==> src/rtl/alu_seq_responder.sv <==
// alu_seq_responder: handshaked responder for the W-bit ALU operation set.
// One request in flight at a time; add/cmp/shift finish on the accept edge,
// multiply runs an iterative unsigned shift-add over W cycles.
module alu_seq_responder #(
    parameter int W = 16
) (
    input  logic           clk,
    input  logic           rst_n,
    input  logic           req_valid,
    output logic           req_ready,
    input  logic [1:0]     req_sel,
    input  logic [W-1:0]   req_a,
    input  logic [W-1:0]   req_b,
    input  logic           req_cin,
    input  logic           req_op,
    output logic           rsp_valid,
    input  logic           rsp_ready,
    output logic [2*W-1:0] rsp_data,
    output logic           rsp_flag,
    output logic [1:0]     rsp_sel,
    output logic [15:0]    op_count
);

    localparam int SW = $clog2(W);
    localparam logic [SW-1:0] LAST_ITER = SW'(W - 1);

    localparam logic [1:0] SEL_ADD = 2'b00;
    localparam logic [1:0] SEL_MUL = 2'b01;
    localparam logic [1:0] SEL_CMP = 2'b10;
    localparam logic [1:0] SEL_SHF = 2'b11;

    typedef enum logic [1:0] {
        S_IDLE,
        S_MUL,
        S_RESP
    } state_t;

    state_t state, state_next;

    logic [W-1:0]   mcand;   // multiplicand captured at accept
    logic [2*W-1:0] acc;     // {high partial sum, remaining multiplier bits}
    logic [SW-1:0]  iter;
    logic           accept;

    logic [W:0]     add_sum;
    logic [W-1:0]   shift_res;
    logic [2*W-1:0] imm_data;
    logic           imm_flag;
    logic [W:0]     hi_sum;
    logic [2*W-1:0] acc_next;

    // State register
    always_ff @(posedge clk) begin
        // NOTE: sequential state uses non-blocking assignments so every register
        // samples pre-edge values regardless of block ordering.
        if (!rst_n) state <= S_IDLE;
        else        state <= state_next;
    end

    // Next-state and handshake outputs
    always_comb begin
        // NOTE: every output gets a default first so no path leaves it unassigned
        // (which would infer a latch).
        state_next = state;
        req_ready  = 1'b0;
        rsp_valid  = 1'b0;
        case (state)
            S_IDLE: begin
                // Held low while reset is asserted so nothing is accepted then.
                req_ready = rst_n;
                if (req_valid && rst_n)
                    state_next = (req_sel == SEL_MUL) ? S_MUL : S_RESP;
            end
            S_MUL: begin
                if (iter == LAST_ITER) state_next = S_RESP;
            end
            S_RESP: begin
                rsp_valid = 1'b1;
                if (rsp_ready) state_next = S_IDLE;
            end
            default: state_next = S_IDLE;
        endcase
    end

    assign accept = req_valid && req_ready;

    // Single-cycle operations, evaluated from the request being accepted
    always_comb begin
        add_sum   = {1'b0, req_a} + {1'b0, req_b} + {{W{1'b0}}, req_cin};
        shift_res = req_op ? (req_a << req_b[SW-1:0]) : (req_a >> req_b[SW-1:0]);
        imm_data  = '0;
        imm_flag  = 1'b0;
        case (req_sel)
            SEL_ADD: begin
                imm_data = {{W{1'b0}}, add_sum[W-1:0]};
                imm_flag = add_sum[W];
            end
            SEL_CMP: begin
                imm_data[2:0] = {req_a > req_b, req_a < req_b, req_a == req_b};
                imm_flag      = (req_a == req_b);
            end
            SEL_SHF: begin
                imm_data = {{W{1'b0}}, shift_res};
                imm_flag = (shift_res == '0);
            end
            default: begin
                imm_data = '0;
                imm_flag = 1'b0;
            end
        endcase
    end

    // One shift-add step: conditionally add multiplicand into the high half,
    // then shift the whole accumulator (with the carry) right by one.
    always_comb begin
        hi_sum   = {1'b0, acc[2*W-1:W]} + (acc[0] ? {1'b0, mcand} : {(W+1){1'b0}});
        acc_next = {hi_sum, acc[W-1:1]};
    end

    // Request capture, multiply iteration, response registers and op counter
    always_ff @(posedge clk) begin
        if (!rst_n) begin
            op_count <= '0;
            rsp_data <= '0;
            rsp_flag <= 1'b0;
            rsp_sel  <= '0;
            mcand    <= '0;
            acc      <= '0;
            iter     <= '0;
        end else begin
            if (accept) begin
                op_count <= op_count + 16'd1;
                rsp_sel  <= req_sel;
                mcand    <= req_a;
                acc      <= {{W{1'b0}}, req_b};
                iter     <= '0;
                if (req_sel != SEL_MUL) begin
                    rsp_data <= imm_data;
                    rsp_flag <= imm_flag;
                end
            end
            if (state == S_MUL) begin
                acc  <= acc_next;
                iter <= iter + 1'b1;
                if (iter == LAST_ITER) begin
                    rsp_data <= acc_next;
                    rsp_flag <= (acc_next == '0);
                end
            end
        end
    end

endmodule

==> config.mk <==
export PLATFORM = ihp-sg13g2
export DESIGN_NAME = alu_seq_responder
export DESIGN_NICKNAME = d
export VERILOG_FILES = /design/src/rtl/alu_seq_responder.sv
export SDC_FILE = /design/constraint.sdc
export NUM_CORES = 1
export LEC_CHECK = 0
export ABC_AREA = 1
export BUFFER_PORTS_ARGS = -buffer_cell sg13g2_buf_4
export CAP_MARGIN = 0
export CORE_MARGIN = 24
export CORE_UTILIZATION = 60
export CTS_BUF_LIST = sg13g2_buf_16
export CTS_CLUSTER_DIAMETER = 40
export DETAILED_ROUTE_END_ITERATION = 10
export PLACE_DENSITY_LB_ADDON = 0.08
export SLEW_MARGIN = 25
export SYNTH_ARGS = -nofsm -noshare
export SYNTH_HDL_FRONTEND = slang
export SYNTH_SLANG_ARGS = --single-unit
==> constraint.sdc <==
create_clock -name clk -period 6.1 [get_ports clk]
set_input_delay 0.305 -clock clk [delete_from_list [all_inputs] [get_ports clk]]
set_output_delay 0.305 -clock clk [all_outputs]
set_load 0.02 [all_outputs]
==> results of run 1 <==
==> power breakdown <==
part | internal (W) | switching [W]
clock | 0.000406 | 0.000202
sequential | 0.000962 | 0.0000114
combinational | 0.0000762 | 0.000148
total | 0.00144 | 0.000362
==> sequential cells by signal (all words and copies together) (netlist names) <==
name / cells
state: 2
mcand: 16
op_count: 16
rsp_sel: 2
rsp_flag: 1
acc: 32
iter: 4
rsp_data: 32
==> per-layer routing <==
metal   GRT usage, %  vias up  wire (µm)  part of all wire, %
Metal1             -     4131          -                    -
Metal2          27.5     3675      15800                   48
Metal3          17.8      362      14500                   44
Metal4         0.473        7       2430                  7.4
Metal5             0        -         60                 0.18
==> kinds of logic (layout without fill, tap and decap cells) <==
kind of cell	Yosys count	in the layout
mux	3	3
xor+xnor	26	26
compound gates	245	245
flops	105	105
other cells	1	105
simple gates	555	555
buf+inv	189	311
==> worst min-delay path, cell delays in order <==
cell	delay, ps
buf_4	90
o21ai_1	50
a21oi_1	30
==> cell usage after synthesis, drive strengths merged <==
master  number  area, µm²
o21ai      108        980
nand2b      28        254
nor2        87        635
dfrbpq     105       5140
a22oi       27        293
nand3       97        880
nand4        7       76.2
xnor2       17        247
nor4         8       87.1
and3         1       12.7
nand2      260       1960
nor2b       23        212
inv        121        689
a21o         1       12.7
tiehi        1       7.26
buf         68        586
a21oi       97        885
nor3        38        352
a221oi      12        174
or4          1       14.5
or2          1       9.07
xor2         9        131
and2         4       36.3
mux2         3       54.4
==> per-stage QoR <==
step | hold slack [ps] | cell area [µm²] | utilization [%] | instances | power, W
6_report | 287 | 16600 | 74.4 | 1350 | 0.00181
5_1_grt | 280 | 16600 | 74.4 | 1350 | 0.00186
4_1_cts | 268 | 16600 | 74.4 | 1350 | 0.00181
3_5_place_dp | 283 | 15800 | 70.8 | 1326 | 0.00120
3_3_place_gp | 280 | 15800 | 70.8 | 1326 | 0.00120
2_1_floorplan | 264 | 14500 | - | 1228 | 0.00112
==> worst paths after layout <==
check | to | slack, ps | depth (start not counted)
setup / recovery | rsp_flag$_SDFF_PN0_ | 3270 | 18
setup reg to reg | rsp_flag$_SDFF_PN0_ | 3270 | 18
hold / removal | op_count[15]$_SDFFE_PN0P_ | 290 | 3
hold reg to reg | iter[2]$_SDFFE_PN0P_ | 290 | 2
==> area by class of cell <==
type	instances	area, µm²
repair buffers	166	1870
tie cells	105	762
clock buffers	17	771
clock inverters	7	38.1
flip-flops and latches	105	5140
fillers	1142	5710
inverters	121	689
multi-input cells	829	7310
==> impl_metrics.tcl, run 1 <==
set metrics [dict create \
    die_w_um 199 \
    num_io_pins 93 \
    synth-compound-area-share_pct 17.1 \
    die_h_um 199 \
    layout_commonest_cell "nand2_1" \
    cpPeakStageDelay_ps 270 \
    status "finished, violations left" \
    die_area_mm2 0.0397 \
    clockBufferDepth 2 \
    htreeDepth 4 \
    path_class "flop to flop" \
    power_density_mw_per_mm2 109 \
    clockRootBuffer "buf_16" \
    cpMostUsedCell "nor2_1" \
    synthXorXnorAreaFrac_pct 2.75 \
    core-area_mm2 0.0223 \
    numPortBuffers 92 \
    cts_resized 0 \
    min_path_type "primary input to flop" \
    initial_utilization_pct 61.6 \
    crit_path_end_kind "flop" \
    required_ps 6190 \
    drt-initial-drc-count 556 \
    viasPerCell 6.06 \
    dr.pass1.iters 5 \
    wl_um 32800 \
    path_delay_family "simple AND/OR/NAND/NOR gates" \
    rsz0062_at_grt "no" \
    tightest_slew_ps 384 \
    final_cell_mix "nand2_1 (240), inv_1 (113), o21ai_1 (108)" \
    critPathBufInv 3 \
    slew_headroom_pct 84.7 \
    synth_cells 1124 \
    ys_seq_area_share_pct 37.5 \
    postCtsHoldBufs 0 \
    cts_buffers 17 \
    path_cells "inv_1, nor2_1, inv_1, nor2_1, inv_1, nor2_1, nand4_1, nor4_1, nand2b_1, nor4_1, nand2_1, nor2_1, nand2_2, nor2_1, nand2_1, nor2_2, nand3_1, a21oi_1" \
    fmax_mhz 354 \
    post-cts-setup-buffers 0 \
    vdd_drop_max_mv 1.83 \
    clk_pin_slew_worst_paths_ps 30 \
    ys_ff_latch 105 \
    setup_viol 0 \
    diodes 0 \
    cpMaxStageDelayCell "nor2_1" \
    startpoint "state[0]$_SDFFE_PN0P_" \
    wl_per_cell_um 24.3 \
    nets 1385 \
    synthSimpleGateAreaFrac_pct 33.0 \
    dp_hpwl_um 26600 \
    ys_warn_count 1 \
    finClkSkew_ps 4.22 \
    cts.sinks 105 \
    hp-start "rst_n" \
    maxSlewViolCount 0 \
    drc_errors 0 \
    grt_pass1_wl_um 51000 \
    num_vias 8175 \
    syn_avg_cell_area_um2 12.2 \
    r2r-start "state[0]$_SDFFE_PN0P_" \
    power_leakage_nw 436 \
    synth_comb_area_leader "simple AND/OR/NAND/NOR gates" \
    grtUsageTotal_pct 11.2 \
    pre_cts_ws_ps 3350 \
    routabilityCongestion 0.534 \
    area_growth_pct 20.8 \
    gr-total-overflow 0 \
    violations "max-fanout violations" \
    max-cap-violations 0 \
    crit_path_start_kind "flop" \
    drive_gt1_share_pct 11.0 \
    grt_pass1_vias 7819 \
    fin_crit_sh_pct 46.3 \
    final_antenna_net_count 0 \
    timing_hold_violations_final 0 \
    cp.arrival_ps 2920 \
    fin_crit_ps 2830 \
    nWellTaps 0 \
    layout_setup_ws_ps 3270 \
    num_rows 39 \
    synth_cell_types 35 \
    insertion_delay_ps 220 \
    syn_area_mm2 0.0137 \
    synth_mux_area_share_pct 0.396 \
    tritoncts "built" \
    grt_max_degree 17 \
    drv_fanout 1 \
    antenna_found_initial 0 \
    crit_path_max_fanout 7 \
    final.setup.tns_ps 0 \
]
(Power assumes the default switching activity.)
==> run 2: changes to the inputs <==
--- a/config.mk
+++ b/config.mk
@@ -9,7 +9,7 @@
 export BUFFER_PORTS_ARGS = -buffer_cell sg13g2_buf_4
 export CAP_MARGIN = 0
 export CORE_MARGIN = 24
-export CORE_UTILIZATION = 60
+export CORE_UTILIZATION = 54
 export CTS_BUF_LIST = sg13g2_buf_16
 export CTS_CLUSTER_DIAMETER = 40
 export DETAILED_ROUTE_END_ITERATION = 10
==> constraint.sdc (replaced) <==
create_clock -name clk -period 2.4 [get_ports clk]
set_input_delay 0.12 -clock clk [delete_from_list [all_inputs] [get_ports clk]]
set_output_delay 0.12 -clock clk [all_outputs]
set_load 0.02 [all_outputs]
==> run 2 against run 1 <==
Effect of this change: the flow still finishes with violations (max-fanout violations); utilization fell by 6.5 points; sequential cell count stayed put; sequential share of layout area is 0.31 points lower; worst hold slack got worse by 180 ps; routed wire length decreased by 1.2%; register-to-register slack worse by 3100 ps; maximum frequency grew 27%; non-clock buffer count rose by 19; clock-buffer cell count did not move; clock skew rose by 2.9 ps; sequential power rose to 2.5 times the previous value; via count shrank 3.6%.
==> impl_metrics.tcl, run 2 (synthesis results as in run 1) <==
set metrics [dict create \
    min_path_type "primary input to flop" \
    final.setup.tns_ps 0 \
    num_vias 7877 \
    crit_path_start_kind "flop" \
    drc_errors 0 \
    path_class "flop to flop" \
    dp_hpwl_um 27200 \
    seqCellArea_mm2 0.00515 \
    postCtsHoldBufs 0 \
    gr-total-overflow 0 \
    rrSetupSlack_ps 180 \
    power_density_mw_per_mm2 274 \
    post_dp_cell_area_mm2 0.0158 \
    clockRootBuffer "buf_16" \
    crit_path_max_fanout 7 \
    final_cell_mix "nand2_1 (239), inv_1 (113), o21ai_1 (108)" \
    violations "max-fanout violations" \
    rsz0062_at_grt "yes" \
    layout_commonest_cell "nand2_1" \
    grt_pass1_vias 7686 \
    hp-start "rst_n" \
    slew_headroom_pct 84.4 \
    antenna_found_initial 0 \
    metal3_length_um 14400 \
    die_area_mm2 0.0430 \
    die_h_um 207 \
    maxSlewViolCount 0 \
    routabilityCongestion 0.495 \
    num_io_pins 93 \
    routed.top_layer "Metal5" \
    fin_crit_ps 2220 \
    multi_input_comb_area_mm2 0.00734 \
    drive_gt1_share_pct 11.4 \
    fin_crit_sh_pct 92.7 \
    grt_pass1_wl_um 50000 \
    r2r-start "acc[0]$_SDFFE_PN0P_" \
    metal2_length_um 16400 \
    cp.arrival_ps 2310 \
    postLayoutCellArea_mm2 0.0168 \
    tightest_slew_ps 392 \
    diodes 0 \
    timing_hold_violations_final 0 \
    clk_pin_slew_worst_paths_ps 30 \
    tritoncts "built" \
    initial_utilization_pct 55.6 \
    setup_viol 0 \
    fmax_mhz 450 \
    viasPerCell 5.75 \
    startpoint "acc[0]$_SDFFE_PN0P_" \
    vdd_drop_max_mv 15.4 \
    core-area_mm2 0.0247 \
    final_antenna_net_count 0 \
    wl_metal4_um 1600 \
    max-cap-violations 0 \
    required_ps 2490 \
    area_growth_pct 22.0 \
    htreeDepth 4 \
    crit_path_end_kind "flop" \
    num_rows 41 \
    nets 1404 \
    cts.sinks 105 \
    insertion_delay_ps 220 \
    drv_fanout 1 \
    grtUsageTotal_pct 10.1 \
    cts_buffers 17 \
    numPortBuffers 92 \
    wl_per_cell_um 23.7 \
    nFillCells 1374 \
    nWellTaps 0 \
    status "finished, violations left" \
    largestRegisters "acc x32, rsp_data x32" \
    clockBufferDepth 2 \
    grt_max_degree 17 \
    wl_um 32500 \
    die_w_um 207 \
    dr.pass1.iters 5 \
    finClkSkew_ps 7.10 \
    power_leakage_nw 569 \
    drt-initial-drc-count 452 \
]
run 2: layer usage:
metal   track usage, %  vias up
Metal1               -     4165
Metal2            24.8     3487
Metal3            16.2      222
Metal4           0.185        3
Metal5               0        -
run 2: cell type report:
type                       instances  share of cell area, %
inverter                         121                   4.11
clock buffer                      17                   4.60
clock inverter                     7                  0.227
sequential                       105                   30.7
multi-input combinational        829                   43.8
tie                              105                   4.55
timing repair buffer             185                   12.0
run 2: through the flow:
step | util (%) | setup WS [ps] | hold WS, ps | std cells | total power, W
after CTS | 67.4 | 64.4 | 79.4 | 1359 | 0.00459
after global routing | 67.9 | -64.5 | 82.5 | 1369 | 0.00473
after global placement | 64.1 | 137 | 275 | 1335 | 0.00305
final | 67.9 | 176 | 103 | 1369 | 0.00458
after detailed placement | 64.1 | 68.3 | 281 | 1335 | 0.00305
after floorplan | - | 287 | 243 | 1228 | 0.00286
run 2: power breakdown:
group / total (W) / internal [W] / switching [W]
Sequential: 0.00247 / 0.00245 / 0.0000284
Clock: 0.00154 / 0.00103 / 0.000510
Combinational: 0.000569 / 0.000197 / 0.000373
run 2: worst paths after layout:
check / to / cells past startpoint
worst min-delay path: op_count[15]$_SDFFE_PN0P_ / 3
worst max register to register: rsp_flag$_SDFF_PN0_ / 24
worst max-delay path: rsp_flag$_SDFF_PN0_ / 24
worst min register to register: iter[2]$_SDFFE_PN0P_ / 2
run 2: worst max-delay path, cell delays in order (launching register included):
cell and delay, ps:
dfrbpq_2 210, nand3_1 110, o21ai_1 140, nand2_1 70, o21ai_1 70, nand2_2 60, o21ai_1 70, nand2_2 70
o21ai_1 80, nand2_2 80, nand3_1 60, nand3_1 100, nand3_1 70, buf_1 80, nand2_1 50, xor2_1 110
inv_1 70, nand2_1 70, nor2_1 90, nand2_2 60, nor2_1 80, nand2_1 80, nor2_2 60, nand3_1 70
a21oi_1 70
run 2: timing repair:
action,CTS,global route
setup buffers,0,10
gates resized for setup,0,6
setup endpoints to repair,0,9
